`src/rtl/shift_seq_pkg.sv`:
```
// Shared types for the multi-word right-shift sequencer: controller states and
// shift modes as carried on the block's op lines.
package shift_seq_pkg;

  typedef enum logic [1:0] {
    IDLE  = 2'b00,
    LOAD  = 2'b01,
    EXEC  = 2'b10,
    DRAIN = 2'b11
  } state_t;

  // The reserved code behaves as a logical shift.
  typedef enum logic [1:0] {
    MODE_LOGICAL = 2'b00,
    MODE_ARITH   = 2'b01,
    MODE_ROTATE  = 2'b10,
    MODE_RSVD    = 2'b11
  } mode_t;

endpackage

```
`src/rtl/right_shift_sequencer_if.sv`:
```
// Operand-in / result-out word streams of the right-shift sequencer.
interface right_shift_sequencer_if #(
  parameter int W = 8
);
  logic [W-1:0] in_data;
  logic         in_valid;
  logic         in_ready;
  logic [W-1:0] out_data;
  logic         out_valid;
  logic         out_ready;

  modport master (
    input  in_data, in_valid, out_ready,
    output in_ready, out_data, out_valid
  );

  modport slave (
    output in_data, in_valid, out_ready,
    input  in_ready, out_data, out_valid
  );
endinterface

```
`src/rtl/shift_fill_select.sv`:
```
// Chooses the W-1 fill bits that enter the word at idx from above: the unshifted
// upper neighbour, or for the top word a mode-dependent fill.
module shift_fill_select
  import shift_seq_pkg::*;
#(
  parameter int W = 8,
  parameter int WORDS = 4,
  localparam int IW = $clog2(WORDS)
) (
  input  mode_t                   mode,
  input  logic [WORDS-1:0][W-1:0] words,
  input  logic [W-2:0]            lowsave,
  input  logic [IW-1:0]           idx,
  output logic [W-2:0]            fill
);

  localparam logic [IW-1:0] LAST = IW'(WORDS - 1);

  logic         is_top;
  logic [W-1:0] sel_word;

  // Top word: rotate wraps in the saved low bits of word 0, arithmetic replicates the sign.
  always_comb begin
    is_top   = (idx == LAST);
    sel_word = is_top ? words[WORDS-1] : words[idx + 1'b1];
    fill     = sel_word[W-2:0];
    if (is_top) begin
      case (mode)
        MODE_ARITH:  fill = {(W-1){sel_word[W-1]}};
        MODE_ROTATE: fill = lowsave;
        default:     fill = '0;
      endcase
    end
  end

endmodule

```
`src/rtl/right_shift_sequencer.sv`:
```
// Multi-word right-shift controller: loads an operand LSW first, runs the shared
// right_shift_block once per word, then streams the result out LSW first.
module right_shift_sequencer
  import shift_seq_pkg::*;
#(
  parameter int WORD_WIDTH = 8,
  parameter int WORDS = 4,
  localparam int AW = $clog2(WORD_WIDTH),
  localparam int IW = $clog2(WORDS)
) (
  input  logic                  clk,
  input  logic                  rst,
  input  logic                  start_i,
  input  logic [1:0]            mode_i,
  input  logic [AW-1:0]         amt_i,
  output logic                  busy_o,
  right_shift_sequencer_if.master stream,
  input  logic                  cf_i,
  output logic [1:0]            sh_op_o,
  output logic [WORD_WIDTH-1:0] sh_a_o,
  output logic [WORD_WIDTH-1:0] sh_b_o,
  output logic [WORD_WIDTH-2:0] sh_c_o,
  output logic                  sh_cf_o,
  input  logic [WORD_WIDTH-1:0] sh_r_i,
  input  logic                  sh_cf_i,
  input  logic                  sh_zf_i,
  input  logic                  sh_of_i,
  input  logic                  sh_pf_i,
  input  logic                  sh_sf_i,
  output logic                  done_o,
  output logic                  cf_o,
  output logic                  zf_o,
  output logic                  of_o,
  output logic                  pf_o,
  output logic                  sf_o
);

  localparam int W = WORD_WIDTH;
  localparam logic [IW-1:0] LAST = IW'(WORDS - 1);

  state_t                  state, next_state;
  mode_t                   mode_q;
  logic [AW-1:0]           amt_q;
  logic [IW-1:0]           idx;
  logic [WORDS-1:0][W-1:0] word_buf;
  logic [W-2:0]            lowsave;
  logic [W-2:0]            fill;
  logic                    in_fire, out_fire, at_last;
  logic                    cf_q, zf_q, of_q, pf_q, sf_q;

  shift_fill_select #(.W(W), .WORDS(WORDS)) u_fill (
    .mode    (mode_q),
    .words   (word_buf),
    .lowsave (lowsave),
    .idx     (idx),
    .fill    (fill)
  );

  always_ff @(posedge clk) begin
    if (rst) state <= IDLE;
    else     state <= next_state;
  end

  // The block only sees real operands during EXEC; elsewhere its inputs rest at zero.
  always_comb begin
    next_state       = state;
    at_last          = (idx == LAST);
    in_fire          = (state == LOAD) && stream.in_valid;
    out_fire         = (state == DRAIN) && stream.out_ready;
    stream.in_ready  = (state == LOAD);
    stream.out_valid = (state == DRAIN);
    stream.out_data  = '0;
    busy_o           = (state != IDLE);
    done_o           = 1'b0;
    sh_op_o          = '0;
    sh_a_o           = '0;
    sh_b_o           = '0;
    sh_c_o           = '0;
    sh_cf_o          = 1'b0;
    case (state)
      IDLE:  if (start_i) next_state = LOAD;
      LOAD:  if (in_fire && at_last) next_state = EXEC;
      EXEC: begin
        sh_op_o = mode_q;
        sh_a_o  = word_buf[idx];
        sh_b_o  = W'(amt_q);
        sh_c_o  = fill;
        sh_cf_o = cf_i;
        if (at_last) next_state = DRAIN;
      end
      DRAIN: begin
        stream.out_data = word_buf[idx];
        if (out_fire && at_last) begin
          done_o     = 1'b1;
          next_state = IDLE;
        end
      end
      default: next_state = IDLE;
    endcase
  end

  // Words are shifted in place from the bottom up, so each upper neighbour is still
  // unshifted when it supplies fill bits to the word below it.
  always_ff @(posedge clk) begin
    if (rst) begin
      idx    <= '0;
      mode_q <= MODE_LOGICAL;
      amt_q  <= '0;
      cf_q   <= 1'b0;
      zf_q   <= 1'b0;
      of_q   <= 1'b0;
      pf_q   <= 1'b0;
      sf_q   <= 1'b0;
    end else begin
      case (state)
        IDLE: if (start_i) begin
          mode_q <= mode_t'(mode_i);
          amt_q  <= amt_i;
          idx    <= '0;
        end
        LOAD: if (in_fire) begin
          word_buf[idx] <= stream.in_data;
          if (idx == '0) lowsave <= stream.in_data[W-2:0];
          idx <= at_last ? '0 : idx + 1'b1;
        end
        EXEC: begin
          word_buf[idx] <= sh_r_i;
          if (idx == '0) begin
            cf_q <= sh_cf_i;
            pf_q <= sh_pf_i;
            zf_q <= sh_zf_i;
          end else begin
            zf_q <= zf_q & sh_zf_i;
          end
          if (at_last) begin
            sf_q <= sh_sf_i;
            of_q <= sh_of_i;
          end
          idx <= at_last ? '0 : idx + 1'b1;
        end
        DRAIN: if (out_fire) idx <= at_last ? '0 : idx + 1'b1;
        default: ;
      endcase
    end
  end

  assign cf_o = cf_q;
  assign zf_o = zf_q;
  assign of_o = of_q;
  assign pf_o = pf_q;
  assign sf_o = sf_q;

endmodule

```
`src/flat_wrapper.sv`:
```
// flat-port wrapper written by rule: the top's interface ports become plain ports
module right_shift_sequencer_flat import shift_seq_pkg::*;
#(
  parameter int WORD_WIDTH = 8,
  parameter int WORDS = 4,
  localparam int AW = $clog2(WORD_WIDTH),
  localparam int IW = $clog2(WORDS)
)
  (clk, rst, start_i, mode_i, amt_i, busy_o, cf_i, sh_op_o, sh_a_o, sh_b_o, sh_c_o, sh_cf_o, sh_r_i, sh_cf_i, sh_zf_i, sh_of_i, sh_pf_i, sh_sf_i, done_o, cf_o, zf_o, of_o, pf_o, sf_o, stream_in_data, stream_in_valid, stream_out_ready, stream_in_ready, stream_out_data, stream_out_valid);
  right_shift_sequencer_if #(.W((8))) stream_i ();
  input  logic clk;
  input  logic rst;
  input  logic start_i;
  input  logic [1:0] mode_i;
  input  logic [AW-1:0] amt_i;
  output logic busy_o;
  input  logic cf_i;
  output logic [1:0] sh_op_o;
  output logic [WORD_WIDTH-1:0] sh_a_o;
  output logic [WORD_WIDTH-1:0] sh_b_o;
  output logic [WORD_WIDTH-2:0] sh_c_o;
  output logic sh_cf_o;
  input  logic [WORD_WIDTH-1:0] sh_r_i;
  input  logic sh_cf_i;
  input  logic sh_zf_i;
  input  logic sh_of_i;
  input  logic sh_pf_i;
  input  logic sh_sf_i;
  output logic done_o;
  output logic cf_o;
  output logic zf_o;
  output logic of_o;
  output logic pf_o;
  output logic sf_o;
  input wire logic [$bits(stream_i.in_data)-1:0] stream_in_data;
  input wire logic [$bits(stream_i.in_valid)-1:0] stream_in_valid;
  input wire logic [$bits(stream_i.out_ready)-1:0] stream_out_ready;
  output wire logic [$bits(stream_i.in_ready)-1:0] stream_in_ready;
  output wire logic [$bits(stream_i.out_data)-1:0] stream_out_data;
  output wire logic [$bits(stream_i.out_valid)-1:0] stream_out_valid;
  assign stream_i.in_data = stream_in_data;
  assign stream_i.in_valid = stream_in_valid;
  assign stream_i.out_ready = stream_out_ready;
  assign stream_in_ready = stream_i.in_ready;
  assign stream_out_data = stream_i.out_data;
  assign stream_out_valid = stream_i.out_valid;
  right_shift_sequencer #(.WORD_WIDTH(WORD_WIDTH), .WORDS(WORDS)) u_core (.clk(clk), .rst(rst), .start_i(start_i), .mode_i(mode_i), .amt_i(amt_i), .busy_o(busy_o), .stream(stream_i), .cf_i(cf_i), .sh_op_o(sh_op_o), .sh_a_o(sh_a_o), .sh_b_o(sh_b_o), .sh_c_o(sh_c_o), .sh_cf_o(sh_cf_o), .sh_r_i(sh_r_i), .sh_cf_i(sh_cf_i), .sh_zf_i(sh_zf_i), .sh_of_i(sh_of_i), .sh_pf_i(sh_pf_i), .sh_sf_i(sh_sf_i), .done_o(done_o), .cf_o(cf_o), .zf_o(zf_o), .of_o(of_o), .pf_o(pf_o), .sf_o(sf_o));
endmodule
```
`config.mk`:
```
export PLATFORM = asap7
export DESIGN_NAME = right_shift_sequencer_flat
export DESIGN_NICKNAME = d
export VERILOG_FILES = /design/src/rtl/shift_seq_pkg.sv /design/src/rtl/right_shift_sequencer_if.sv /design/src/rtl/shift_fill_select.sv /design/src/rtl/right_shift_sequencer.sv /design/src/flat_wrapper.sv
export SDC_FILE = /design/constraint.sdc
export NUM_CORES = 1
export LEC_CHECK = 0
export BUFFER_PORTS_ARGS = -buffer_cell BUFx2_ASAP7_75t_R
export CORE_MARGIN = 2
export CORE_UTILIZATION = 25
export CORNER = TC
export DETAILED_ROUTE_END_ITERATION = 6
export HOLD_SLACK_MARGIN = 5.0
export PLACE_DENSITY = 0.49
export SYNTH_ARGS = -nofsm -noshare
export SYNTH_HDL_FRONTEND = slang
export SYNTH_SLANG_ARGS = --single-unit
```
`constraint.sdc`:
```
# times in ps, capacitances in fF
create_clock -name clk -period 320 [get_ports clk]
set_input_delay 96 -clock clk [delete_from_list [all_inputs] [get_ports clk]]
set_output_delay 96 -clock clk [all_outputs]
set_load 2 [all_outputs]
```
`asap7_excerpts/config.mk`:
```
# From asap7/config.mk (excerpt)
# A value set with ?= is a default, which the design's own settings replace.
export DONT_USE_CELLS          = *x1p*_ASAP7* *xp*_ASAP7*
export DONT_USE_CELLS          += SDF* ICG*
export PLACE_DENSITY ?= 0.60
export MIN_ROUTING_LAYER       ?= M2
export MIN_CLK_ROUTING_LAYER   ?= M4
export MAX_ROUTING_LAYER       ?= M7
```
`asap7_excerpts/tech.lef`:
```
# From asap7/lef/asap7_tech_1x_201209.lef (excerpt)
LAYER M1
  TYPE ROUTING ;
  DIRECTION VERTICAL ;
  PITCH 0.036 ;
  WIDTH 0.018 ;
END M1
LAYER M2
  TYPE ROUTING ;
  DIRECTION HORIZONTAL ;
  WIDTH 0.018 ;
  PITCH 0.045 0.036 ;
END M2
LAYER M3
  TYPE ROUTING ;
  DIRECTION VERTICAL ;
  PITCH 0.036 ;
  WIDTH 0.018 ;
END M3
LAYER M4
  TYPE ROUTING ;
  DIRECTION HORIZONTAL ;
  PITCH 0.048 ;
  WIDTH 0.024 ;
END M4
LAYER M5
  TYPE ROUTING ;
  DIRECTION VERTICAL ;
  PITCH 0.048 ;
  WIDTH 0.024 ;
END M5
LAYER M6
  TYPE ROUTING ;
  DIRECTION HORIZONTAL ;
  PITCH 0.064 ;
  WIDTH 0.032 ;
END M6
LAYER M7
  TYPE ROUTING ;
  DIRECTION VERTICAL ;
  PITCH 0.064 ;
  WIDTH 0.032 ;
  TYPE ROUTING ;
  DIRECTION VERTICAL ;
END M7
# From asap7/lef/asap7sc7p5t_28_R_1x_220121a.lef (excerpt)
SITE asap7sc7p5t
  CLASS CORE ;
  SIZE 0.054 BY 0.270 ;
END asap7sc7p5t
```
`asap7_excerpts/setRC.tcl`:
```
# From asap7/setRC.tcl (excerpt)
# Resistance in kohm and capacitance in fF, per um of wire. Final timing uses extracted values instead.
set_layer_rc -layer M2 -resistance 4.62311E-02 -capacitance 1.84542E-01
set_layer_rc -layer M3 -resistance 3.63251E-02 -capacitance 1.53955E-01
set_layer_rc -layer M4 -resistance 2.03083E-02 -capacitance 1.89434E-01
set_layer_rc -layer M5 -resistance 1.93005E-02 -capacitance 1.71593E-01
set_layer_rc -layer M6 -resistance 1.18619E-02 -capacitance 1.76146E-01
set_layer_rc -layer M7 -resistance 1.25311E-02 -capacitance 1.47030E-01
set_wire_rc -signal -resistance 3.23151E-02 -capacitance 1.73323E-01
set_wire_rc -clock -resistance 5.13971E-02 -capacitance 1.44549E-01
```
`asap7_excerpts/cells.lib`:
```
/* An excerpt, not the whole library; the values are those that the flow read. It holds, for a
   selection of cell families, the type with the most instances after synthesis of run 1. Some cells
   of the worst setup path after synthesis of run 1 are included. Some of that path's arcs have
   their delay table, in full. Where several tables fit an arc's edges, the slowest sets its delay;
   tables that set no delay on this path are left out. The other tables are samples, cut to their
   first index points. All files have the units and conditions of the first. Everything else is left
   out. */
/* asap7/lib/NLDM/asap7sc7p5t_AO_RVT_TT_nldm_211120.lib.gz */
library (asap7sc7p5t_AO_RVT_TT_nldm_211120) {
  delay_model : table_lookup;
  capacitive_load_unit (1,ff);
  leakage_power_unit : "1pW";
  time_unit : "1ps";
  voltage_unit : "1V";
  nom_temperature : 25;
  nom_voltage : 0.7;
  operating_conditions (PVT_0P7V_25C) {
    process : 1;
    temperature : 25;
    voltage : 0.7;
  }
  lu_table_template (delay_template_7x7_x1) {
    variable_1 : input_net_transition;
    variable_2 : total_output_net_capacitance;
  }
  cell (AOI21x1_ASAP7_75t_R) {
    area : 0.11664;
    pin (Y) {
      direction : output;
      function : "(!A1 * !B) + (!A2 * !B)";
      timing () {
        related_pin : "B";
        timing_sense : negative_unate;
        timing_type : combinational;
        when : "(A1 * !A2)";
        cell_fall (delay_template_7x7_x1) {
          index_1 ("5, 10, 20, 40, 80, 160, 320");
          index_2 ("0.36, 0.72, 1.44, 2.88, 5.76, 11.52, 23.04");
          values ( \
            "5.66255, 6.61559, 8.50153, 12.1318, 19.261, 33.4237, 61.4772", \
            "7.20458, 8.33107, 10.2108, 13.9394, 21.1245, 35.29, 63.1798", \
            "9.29622, 10.8268, 13.32, 17.3159, 24.5138, 38.6495, 66.651", \
            "12.1319, 14.1958, 17.6991, 23.159, 31.7754, 45.9512, 73.7929", \
            "15.9794, 18.7919, 23.5678, 31.1132, 42.687, 60.04, 88.3349", \
            "21.3126, 25.0905, 31.4873, 41.7535, 57.5629, 81.4215, 116.768", \
            "28.3117, 33.3363, 41.7719, 55.6859, 77.2908, 110.072, 158.361" \
          );
        }
      }
    }
    pin (A1) {
      direction : input;
      capacitance : 1.11252;
    }
    pin (A2) {
      direction : input;
      capacitance : 0.963289;
    }
    pin (B) {
      direction : input;
      capacitance : 1.13437;
    }
  }
}
/* asap7/lib/NLDM/asap7sc7p5t_OA_RVT_TT_nldm_211120.lib.gz */
library (asap7sc7p5t_OA_RVT_TT_nldm_211120) {
  cell (OA21x2_ASAP7_75t_R) {
    area : 0.10206;
    leakage_power () {
      value : 177.822;
    }
    pin (Y) {
      direction : output;
      function : "(A1 * B) + (A2 * B)";
    }
    pin (A1) {
      direction : input;
      capacitance : 0.554684;
    }
    pin (A2) {
      direction : input;
      capacitance : 0.584891;
    }
    pin (B) {
      direction : input;
      capacitance : 0.572654;
    }
  }
}
/* asap7/lib/NLDM/asap7sc7p5t_SEQ_RVT_TT_nldm_220123.lib */
library (asap7sc7p5t_SEQ_RVT_TT_nldm_220123) {
  power_lut_template (passive_power_template_7x1) {
    variable_1 : input_transition_time;
  }
  cell (DFFHQNx1_ASAP7_75t_R) {
    area : 0.2916;
    leakage_power () {
      value : 229.737;
    }
    pin (QN) {
      direction : output;
      function : "IQN";
    }
    pin (CLK) {
      direction : input;
      capacitance : 0.474736;
      internal_power () {
        when : "(!D * !QN)";
        fall_power (passive_power_template_7x1) {
          index_1 ("5, 10");
          values ( \
            "0.573837, 0.570405" \
          );
        }
      }
    }
    pin (D) {
      direction : input;
      capacitance : 0.558822;
    }
    ff (IQN,IQNN) {
      clocked_on : "CLK";
      next_state : "!D";
    }
  }
}
/* asap7/lib/NLDM/asap7sc7p5t_SIMPLE_RVT_TT_nldm_211120.lib.gz */
library (asap7sc7p5t_SIMPLE_RVT_TT_nldm_211120) {
  lu_table_template (delay_template_7x7_x1) {
    variable_1 : input_net_transition;
    variable_2 : total_output_net_capacitance;
  }
  power_lut_template (power_template_7x7_x1) {
    variable_1 : input_transition_time;
    variable_2 : total_output_net_capacitance;
  }
  cell (AND2x2_ASAP7_75t_R) {
    area : 0.08748;
    leakage_power () {
      value : 149.786;
    }
    pin (Y) {
      direction : output;
      function : "(A * B)";
    }
    pin (A) {
      direction : input;
      capacitance : 0.483326;
    }
    pin (B) {
      direction : input;
      capacitance : 0.526322;
    }
  }
  cell (NAND2x1_ASAP7_75t_R) {
    area : 0.08748;
    leakage_power () {
      value : 91.2355;
    }
    pin (Y) {
      direction : output;
      function : "(!A) + (!B)";
      timing () {
        related_pin : "B";
        timing_sense : negative_unate;
        timing_type : combinational;
        cell_rise (delay_template_7x7_x1) {
          index_1 ("5, 10, 20, 40, 80, 160, 320");
          index_2 ("0.72, 1.44, 2.88, 5.76, 11.52, 23.04, 46.08");
          values ( \
            "8.419, 11.4826, 17.3441, 28.825, 51.5979, 97.0323, 187.847", \
            "10.162, 13.1686, 19.0423, 30.5922, 53.3917, 98.8044, 189.635", \
            "13.3084, 16.7799, 22.6515, 34.1504, 57.0868, 102.469, 193.251", \
            "17.7759, 22.5123, 29.8862, 41.8162, 64.6018, 110.272, 200.694", \
            "24.1527, 30.6965, 40.686, 55.8825, 79.3889, 124.63, 215.237", \
            "33.4962, 42.2914, 56.0224, 77.1194, 108.249, 155.287, 246.146", \
            "47.5216, 58.9688, 78.0247, 106.629, 149.89, 212.137, 307.112" \
          );
        }
      }
      internal_power () {
        related_pin : "B";
        rise_power (power_template_7x7_x1) {
          index_1 ("5, 10");
          index_2 ("0.72, 1.44");
          values ( \
            "0.193895, 0.201608", \
            "0.186267, 0.19231" \
          );
        }
      }
    }
    pin (A) {
      direction : input;
      capacitance : 0.990183;
    }
    pin (B) {
      direction : input;
      capacitance : 0.990331;
    }
  }
}
```
# Cells and area after synthesis of run 1, for the excerpt's cell types
synth_cell_usage:
  columns: ["cell_type", "count", "area_um2"]
  rows:
  - ["NAND2x1", 63, 5.511]
  - ["DFFHQNx1", 53, 15.455]
  - ["OA21x2", 39, 3.980]
  - ["AND2x2", 28, 2.449]
  - ["AOI21x1", 15, 1.750]
  - ["other types (21)", 141, 12.932]
  - ["all cells", 339, 42.078]

# Worst setup path after synthesis of run 1, arc by arc
# OpenSTA, ideal clock, no wires.
synth_launch:
  path_type: "register to output"
  launch_clock_arrival_ps: 0.0
synth_path_arcs:
  columns: ["cell_type", "pins", "edge_in_out", "input_transition_ps", "fanout", "load_fF", "cell_delay_ps", "t_out_ps"]
  rows:
  - ["DFFHQNx1", "CLK to QN", "rise to fall", 0.0, 4, 3.77, 61.0, 61.0]
  - ["BUFx3", "A to Y", "fall to fall", 40.6, 10, 6.26, 35.1, 96.1]
  - ["NAND2x1", "B to Y", "fall to rise", 19.3, 10, 6.32, 36.2, 132.3]
  - ["BUFx3", "A to Y", "rise to rise", 63.2, 10, 10.87, 43.5, 175.8]
  - ["AOI21x1", "B to Y", "rise to fall", 36.7, 1, 0.39, 11.8, 187.7]
  - ["OA211x2", "B to Y", "fall to fall", 14.3, 1, 2.00, 39.8, 227.5]
synth_path_end:
  arrival_time_ps: 227.5
  required_time_ps: 224.0
  path_slack_ps: -3.5

==> results of run 1 <==
[repair_timing]
item,4_1_cts,5_1_grt
setup endpoints to repair,33,39
setup buffers,7,2
gates cloned,2,2
pin swaps,2,13
gates resized for setup,51,42
[kinds of logic (layout without fill, tap and decap cells)]
| logic type | after synthesis | in the layout |
|---|---|---|
| buffers and inverters | 48 | 130 |
| and+or+nand+nor | 122 | 124 |
| DFF | 53 | 53 |
| AOI/OAI and AO/OA | 115 | 115 |
| other | 1 | 5 |
[worst reg2reg max path: cells and delay by family (launching register included)]
kind            cells  stage delay, ps
buf+inv             5             114
flops               1              80
simple gates        2              61
compound gates      2              36
[synth_stat cells (3+ instances only)]
master,instances
OR3x1_ASAP7_75t_R,4
NOR2x1_ASAP7_75t_R,7
OAI21x1_ASAP7_75t_R,12
OA21x2_ASAP7_75t_R,39
AND3x1_ASAP7_75t_R,13
DFFHQNx1_ASAP7_75t_R,53
OA211x2_ASAP7_75t_R,25
BUFx3_ASAP7_75t_R,4
AND2x2_ASAP7_75t_R,28
INVx1_ASAP7_75t_R,21
AOI21x1_ASAP7_75t_R,15
BUFx6f_ASAP7_75t_R,6
INVx2_ASAP7_75t_R,3
AO21x1_ASAP7_75t_R,20
NAND2x1_ASAP7_75t_R,63
OR2x2_ASAP7_75t_R,3
BUFx2_ASAP7_75t_R,14
[worst max-delay path by stage]
stage | end | slack [ps] | depth (start not counted)
2_1_floorplan | sh_c_o[0] | 10 | 5
3_3_place_gp | stream_out_data[5] | -1 | 6
3_5_place_dp | stream_out_data[5] | -4 | 6
4_1_cts | stream_out_data[5] | -60 | 6
5_1_grt | stream_out_data[5] | -68 | 6
6_report | stream_out_data[5] | -58 | 6
[flip-flops by register name (all words and copies together), names as in the netlist]
| name | flops |
|---|---|
| u_core.amt_q | 3 |
| u_core.cf_o | 1 |
| u_core.idx | 2 |
| u_core.lowsave | 7 |
| u_core.mode_q | 2 |
| u_core.of_o | 1 |
| u_core.pf_o | 1 |
| u_core.sf_o | 1 |
| u_core.state | 2 |
| u_core.word_buf | 32 |
| u_core.zf_o | 1 |
[power breakdown]
group	total, mW	internal [mW]	switching (mW)	leakage, nW
combinational	0.155	0.0924	0.0629	48.2
sequential	0.274	0.247	0.0269	11.8
clock	0.101	0.0386	0.0626	0.878
total	0.530	0.378	0.152	60.8
[cell type report]
class	count	area (um2)	share of cell area, %
multi-input combinational	239	24.1	43.8
sequential	53	15.5	28.2
timing repair buffer	98	10.4	19.0
tap	94	2.74	4.99
inverter	24	1.22	2.23
clock buffer	7	0.700	1.27
tie	5	0.219	0.398
clock inverter	1	0.0729	0.133
[routing by layer]
layer | routed length (um) | share of wire, % | global-route usage [%]
M6 | 0 | 0 | 0
M4 | 117 | 10 | 2.21
M3 | 510 | 44 | 8.91
M5 | 47 | 4.1 | 1.17
M2 | 477 | 41 | 10.6
M7 | 0 | 0 | 0
[per-stage QoR]
stage / hold WS (ps) / util [%] / setup TNS [ps] / std cells / setup WS (ps)
finish: 49.4 / 33.5 / -1314 / 521 / -58.1
CTS: 48.1 / 32.4 / -1343 / 518 / -59.6
global route: 47.1 / 33.5 / -1663 / 521 / -67.8
floorplan: 62.7 / - / 0 / 343 / 9.54
global placement: 64.7 / 30.4 / -2.16 / 501 / -1.12
detailed placement: 64.2 / 30.4 / -16.6 / 501 / -4.31
==> flow_summary.rst, run 1 <==
.. list-table::
   :header-rows: 1

   * - Metric
     - Value
   * - All-layer global routing usage
     - 4.71%
   * - Total die area
     - 288 um2
   * - Number of buffer cells added on primary ports
     - 69
   * - Horizontal die dimension
     - 17.0 um
   * - NumNets Final
     - 458
   * - Critical register-to-register path endpoint
     - u_core.word_buf[8]$_DFFE_PP_
   * - Clock period minus final worst setup slack
     - 378 ps
   * - Cell chain of the critical path
     - BUFx12f -> NAND2x1 -> OA211x2 -> AO21x1 -> AND2x2 -> BUFx3
   * - Clk Latency, worst-skew pair
     - 59 ps
   * - Number of cells traversed by the worst register-to-register path
     - 9
   * - Number of distinct library cell variants in the gate-level netlist after synthesis
     - 26
   * - Total half-perimeter wirelength after legalization and detailed placement
     - 877 um
   * - Initial core utilization
     - 25.7%
   * - Unrepaired setup endpoints after global routing
     - true
   * - Critical path startpoint category
     - register
   * - Total congestion overflow after global routing
     - 0
   * - Number of max-cap violations
     - 0
   * - Maximum clock insertion buffer count
     - 2
   * - Top delay family on crit path
     - flip-flops
   * - Main combinational cell family by area after synthesis
     - compound AO/OA/AOI/OAI gates
   * - Synthesized area per cell
     - 0.124 um2
   * - Result of the run
     - finished with violations
   * - Crit-path max FO
     - 8
   * - Max-slew violation total from the final report
     - 0
   * - Destination of the worst hold path
     - u_core.state[1]$_SDFFE_PP0P_
   * - Post-route total power
     - 530 uW
   * - Arrival time reported for the critical path endpoint
     - 282 ps
   * - Number of buffers added to fix hold violations after cts
     - 0
   * - Hold Startpoint
     - rst
   * - Critical setup path kind
     - register to output port
   * - Min-delay worst type
     - input pin to register
   * - Post-DR vias/cell
     - 6.29
   * - Y dimension of the die
     - 17.0 um
   * - Reg2reg setup slack
     - 20 ps
   * - Final setup violation count
     - 32
   * - Vias in the first global route
     - 3062
   * - Violations in the final reports
     - negative setup slack
   * - Period utilisation layout
     - 118%
   * - Worst-path cell with the longest stage delay
     - DFFHQNx2_ASAP7_75t_R
   * - Commonest register cell after synthesis
     - DFFHQNx1_ASAP7_75t_R
   * - Pin count of the biggest net entering global routing
     - 31
   * - Number of sinks on the clock net
     - 53
   * - Starting DRC count in detailed routing
     - 42
   * - Cell types with the largest area share after synthesis
     - DFFHQNx1_ASAP7_75t_R, NAND2x1_ASAP7_75t_R, OA21x2_ASAP7_75t_R
   * - Aggregate routed wire length
     - 1150 um
   * - Maximum cell stage delay along the critical path
     - 78 ps
   * - Xor and xnor fraction of the mapped netlist area
     - 0%
   * - Required time at the endpoint of the critical path
     - 224 ps
   * - Area fraction of the dominant cell type after synthesis
     - 36.7%
   * - Count of pins on the block boundary
     - 75
   * - Placed standard-cell area
     - 49.8 um2
   * - Total DRC errors in the routed layout
     - 0
   * - Crit path from
     - u_core.idx[1]$_SDFFE_PP0P_
   * - Actual transition at the worst max-transition pin
     - 75.6 ps
   * - Wire length of the first global-routing pass
     - 1680 um
   * - Total number of H-tree levels
     - 2
   * - Launching point of the worst reg2reg path
     - u_core.state[0]$_SDFFE_PP0P_
   * - Static Leakage
     - 60.8 nW
   * - Maximum vdd ir drop
     - 2.22 mV
   * - Number of failing hold endpoints at the final stage
     - 0
   * - CTS Root Cell
     - BUFx4_ASAP7_75t_R
   * - Cell area after synthesis
     - 42.1 um2
   * - Most common cell after layout, fill and taps aside
     - NAND2x1_ASAP7_75t_R
   * - Area growth from synthesis to layout
     - 30.5%
   * - Smallest setup slack after layout
     - -58.1 ps
   * - Register clock-pin slew on the reported worst setup and hold paths
     - 29 ps
   * - Largest area contributor in the netlist
     - DFFHQNx1_ASAP7_75t_R
   * - Routed vias
     - 3278
   * - Worst clock skew
     - 3.40 ps
   * - Routed wirelength normalized by instance count
     - 2.21 um
   * - Total of flip-flops plus latches after synthesis
     - 53
   * - Simple logic cell fraction of the synthesized area
     - 25.6%
   * - Core box area
     - 164 um2
   * - Final cell area excluding filler cells
     - 54.9 um2
   * - Number of buffers added by the clock tree synthesis step
     - 5
   * - Cell Pwr Density
     - 9660 mW/mm2
   * - Number of fill cells
     - 789
   * - Bufs and invs on worst path
     - 2
   * - GP Congestion
     - 0.560
   * - Instance count along the most critical hold path
     - 2
   * - Seq/Total Area, Yosys
     - 36.7%
   * - Worst slew margin
     - 76.4%
   * - Most frequent cells in the layout
     - NAND2x1_ASAP7_75t_R, DFFHQNx1_ASAP7_75t_R, OA21x2_ASAP7_75t_R
   * - Number of instances in the synthesized netlist
     - 339
   * - Number of detailed-routing iterations run before antenna repair
     - 2
   * - Highest attainable clock frequency
     - 2.65 GHz
   * - Compound-gate portion of the synthesized area
     - 29.6%
   * - Crit end category
     - output port
   * - Adder-cell share of the synthesized area
     - 0%
   * - Number of nets still failing antenna checks after routing
     - 0
   * - Yosys warning total
     - 1
   * - Cell row count
     - 47
   * - Share of synthesized registers carrying an async set or reset
     - 0%
   * - Antenna diodes
     - 0
   * - Clock tree from TritonCTS
     - built
   * - Share of cells above drive strength 1
     - 51.3%
(Power assumes the default switching activity.)
==> inputs of run 2 (changes only) <==
--- a/config.mk
+++ b/config.mk
@@ -5,10 +5,12 @@
 export SDC_FILE = /design/constraint.sdc
 export NUM_CORES = 1
 export LEC_CHECK = 0
+export ABC_AREA = 1
 export BUFFER_PORTS_ARGS = -buffer_cell BUFx2_ASAP7_75t_R
 export CORE_MARGIN = 2
 export CORE_UTILIZATION = 25
 export CORNER = TC
+export CTS_BUF_LIST = BUFx8_ASAP7_75t_R BUFx16f_ASAP7_75t_R
 export DETAILED_ROUTE_END_ITERATION = 6
 export HOLD_SLACK_MARGIN = 5.0
 export PLACE_DENSITY = 0.49
==> flow_summary.rst, run 2 <==
.. list-table::
   :header-rows: 1

   * - Metric
     - Value
   * - Placed instance count
     - 552 (+10%)
   * - Number of buffer cells added on primary ports
     - 69 (unchanged)
   * - Number of fill cells
     - 872 (+11%)
   * - Largest registers ranked by flip-flop count
     - u_core.word_buf x32, u_core.lowsave x7, u_core.amt_q x3
   * - Area growth from synthesis to layout
     - 28.5%
   * - Worst slew margin
     - 72.7% (-3.7 points)
   * - GP Congestion
     - 0.540 (-3.6%)
   * - Reg with most FFs
     - u_core.word_buf
   * - Number of instances in the synthesized netlist
     - 371 (+9.4%)
   * - Cell area after synthesis
     - 48.4 um2 (+15%)
   * - Most used standard cells in the synthesized netlist
     - DFFHQNx1_ASAP7_75t_R, NOR2x1_ASAP7_75t_R, OAI21x1_ASAP7_75t_R, INVx1_ASAP7_75t_R
   * - Max-slew violation total from the final report
     - 0 (unchanged)
   * - Number of sinks on the clock net
     - 53 (unchanged)
   * - Clk Latency, worst-skew pair
     - 51 ps (-8 ps)
   * - Worst-path cell with the longest stage delay
     - DFFHQNx2_ASAP7_75t_R
   * - Critical setup path kind
     - register to output port
   * - Violations in the final reports
     - negative setup slack
   * - Aggregate routed wire length
     - 1310 um (+13%)
   * - Number of nets still failing antenna checks after routing
     - 0 (unchanged)
   * - Core box area
     - 187 um2 (+14%)
   * - Actual transition at the worst max-transition pin
     - 87.3 ps (+11.7 ps)
   * - Clock tree from TritonCTS
     - built
   * - Largest area contributor in the netlist
     - DFFHQNx1_ASAP7_75t_R
   * - Global Route M4 Usage
     - 1.85% (-0.36 points)
   * - Share of cells above drive strength 1
     - 41.4% (-9.9 points)
   * - Total of flip-flops plus latches after synthesis
     - 53 (unchanged)
   * - Total number of H-tree levels
     - 2 (unchanged)
   * - Unrepaired setup endpoints after global routing
     - true
   * - Wire length on M4
     - 100 um (-15%)
   * - NumNets Final
     - 514 (+12%)
   * - Number of max-cap violations
     - 0 (unchanged)
   * - Y dimension of the die
     - 17.9 um (+5.5%)
   * - Wire length on M2
     - 546 um (+14%)
   * - Maximum clock insertion buffer count
     - 2 (unchanged)
   * - Commonest register cell after synthesis
     - DFFHQNx1_ASAP7_75t_R
   * - Critical path startpoint category
     - register
   * - Number of detailed-routing iterations run before antenna repair
     - 4 (+2)
   * - Synthesized area per cell
     - 0.130 um2 (+5.1%)
   * - Maximum cell stage delay along the critical path
     - 76 ps (-2 ps)
   * - Most common cell after layout, fill and taps aside
     - BUFx3_ASAP7_75t_R
   * - CTS Root Cell
     - BUFx8_ASAP7_75t_R
   * - Share of synthesized registers carrying an async set or reset
     - 0% (unchanged)
   * - Bufs and invs on worst path
     - 3 (+1)
   * - Horizontal die dimension
     - 17.9 um (+5.5%)
   * - Final setup violation count
     - 24 (-25%)
   * - Routing usage on M2
     - 11.2% (+0.58 points)
   * - Routed vias
     - 3643 (+11%)
   * - Starting DRC count in detailed routing
     - 54 (+29%)
   * - Total congestion overflow after global routing
     - 0 (unchanged)
   * - M3 routed WL
     - 601 um (+18%)
   * - Flip-flop count of the largest register after layout
     - 32 (unchanged)
   * - Number of distinct library cell variants in the gate-level netlist after synthesis
     - 30 (+15%)
   * - Setup tns final
     - -1132 ps (+181 ps)
   * - Worst clock skew
     - 2.71 ps (-0.694 ps)
   * - Crit-path max FO
     - 4 (-4)
   * - Register clock-pin slew on the reported worst setup and hold paths
     - 20 ps (-9 ps)
   * - Total DRC errors in the routed layout
     - 0 (unchanged)
   * - Result of the run
     - finished with violations
   * - Post-DR vias/cell
     - 6.25 (-0.68%)
   * - Most common cell in the synthesized netlist
     - DFFHQNx1_ASAP7_75t_R
   * - Seq/Total Area, Yosys
     - 31.9% (-4.8 points)
   * - Smallest setup slack after layout
     - -56.4 ps (+1.66 ps)
   * - Top Usage Layer GRT
     - M2
   * - Wire length of the first global-routing pass
     - 1970 um (+18%)
   * - Final cell count without fillers
     - 583 (+12%)
   * - Maximum vdd ir drop
     - 4.69 mV (+110%)
   * - Clock period minus final worst setup slack
     - 376 ps (-1.66 ps)
   * - Static Leakage
     - 61.1 nW (+0.43%)
   * - Top delay family on crit path
     - flip-flops
   * - Cell Pwr Density
     - 21300 mW/mm2 (+120%)
   * - Min-delay worst type
     - register to register
   * - Cell row count
     - 50 (+6.4%)
   * - All-layer global routing usage
     - 4.91% (+0.20 points)
   * - Period utilisation layout
     - 118% (-0.52 points)
   * - Routed wirelength normalized by instance count
     - 2.24 um (+1.2%)
   * - Count of pins on the block boundary
     - 75 (unchanged)
   * - Antenna diodes
     - 0 (unchanged)
   * - Total half-perimeter wirelength after legalization and detailed placement
     - 1040 um (+18%)
   * - Crit end category
     - output port
   * - Vias in the first global route
     - 3476 (+14%)
   * - Initial core utilization
     - 25.9% (+0.25 points)
   * - Most frequent cells in the layout
     - BUFx3_ASAP7_75t_R, DFFHQNx1_ASAP7_75t_R, BUFx2_ASAP7_75t_R
   * - GR Layer Usage M3
     - 9.32% (+0.41 points)
   * - Cell types with the largest area share after synthesis
     - DFFHQNx1_ASAP7_75t_R, OAI21x1_ASAP7_75t_R, NAND3x1_ASAP7_75t_R
   * - Highest attainable clock frequency
     - 2.66 GHz (+0.44%)
   * - Number of buffers added by the clock tree synthesis step
     - 5 (unchanged)
   * - Number of failing hold endpoints at the final stage
     - 0 (unchanged)
   * - Pin count of the biggest net entering global routing
     - 19 (-39%)
   * - Total die area
     - 321 um2 (+11%)
   * - Area fraction of the dominant cell type after synthesis
     - 31.9% (-4.8 points)
   * - Required time at the endpoint of the critical path
     - 224 ps (about the same)
   * - Cell chain of the critical path
     - BUFx6f -> NAND2x2 -> OA21x2 -> NAND2x2 -> BUFx6f -> AOI21x1 -> NOR2x1 -> BUFx3
   * - Yosys warning total
     - 1 (unchanged)
   * - Arrival time reported for the critical path endpoint
     - 280 ps (-2 ps)
[run 2: area by class of cell]
type	instances	area, um2	area share [%]
Multi-Input combinational cell	257	29.0	46.6
Sequential cell	53	15.5	24.9
Timing Repair Buffer	124	11.4	18.3
Tap cell	100	2.92	4.69
Inverter	35	1.82	2.93
Clock buffer	6	1.20	1.92
Tie cell	5	0.219	0.352
Clock inverter	2	0.175	0.281
Timing Repair inverter	1	0.0583	0.0937
[run 2: cells by family (layout without fill, tap and decap cells)]
family                 after synthesis  in the layout  synth area share [%]
AO/OA/AOI/OAI                      126            126                  29.4
buffers and inverters               60            168                  9.34
flip-flops                          53             53                  31.9
other                                1              5                0.0904
AND/OR/NAND/NOR                    131            131                  29.2
[run 2: path summary, 6_finish.rpt]
| check | from | to | slack, ps | depth (start not counted) |
|---|---|---|---|---|
| worst min register to register | u_core.word_buf[31]$_DFFE_PP_ | u_core.word_buf[31]$_DFFE_PP_ | 52 | 1 |
| worst max register to register | u_core.idx[0]$_SDFFE_PP0P_ | u_core.lowsave[5]$_DFFE_PP_ | 34 | 10 |
| worst min-delay path | u_core.word_buf[31]$_DFFE_PP_ | u_core.word_buf[31]$_DFFE_PP_ | 52 | 1 |
| worst max-delay path | u_core.idx[0]$_SDFFE_PP0P_ | sh_c_o[1] | -56 | 8 |
[run 2: repair_timing]
item                       4_1_cts  5_1_grt
cloned                           1        1
pin swaps                       19        1
setup buffers                   15        8
setup endpoints to repair       29       29
gates resized for setup         51       14
hold buffers                     0        0
[run 2: per-stage QoR]
stage	utilization, %	power [mW]	hold WS (ps)	cell area, um2	setup slack, ps
detailed placement	30.5	1.11	52.4	57.0	-5.52
global route	33.3	1.38	54.0	62.2	-66.7
finish	33.3	1.33	51.7	62.2	-56.4
floorplan	-	0.971	50.3	48.7	-2.84
CTS	32.8	1.32	52.3	61.1	-57.6
global placement	30.5	1.11	52.3	57.0	-4.95
[run 2: where the power goes]
part           switching, mW  total, mW  leakage (nW)  internal, mW
clock network         0.0732      0.151          1.91        0.0779
logic                  0.416      0.759          47.2         0.343
registers             0.0730      0.416          11.9         0.343
total                  0.562       1.33          61.1         0.764
[run 2: per-layer routing]
metal / up-vias / share of wire [%]
M7: - / 0
M6: 0 / 0
M5: 2 / 4.4
M4: 48 / 7.7
M3: 173 / 46
M2: 1958 / 42
M1: 1462 / -
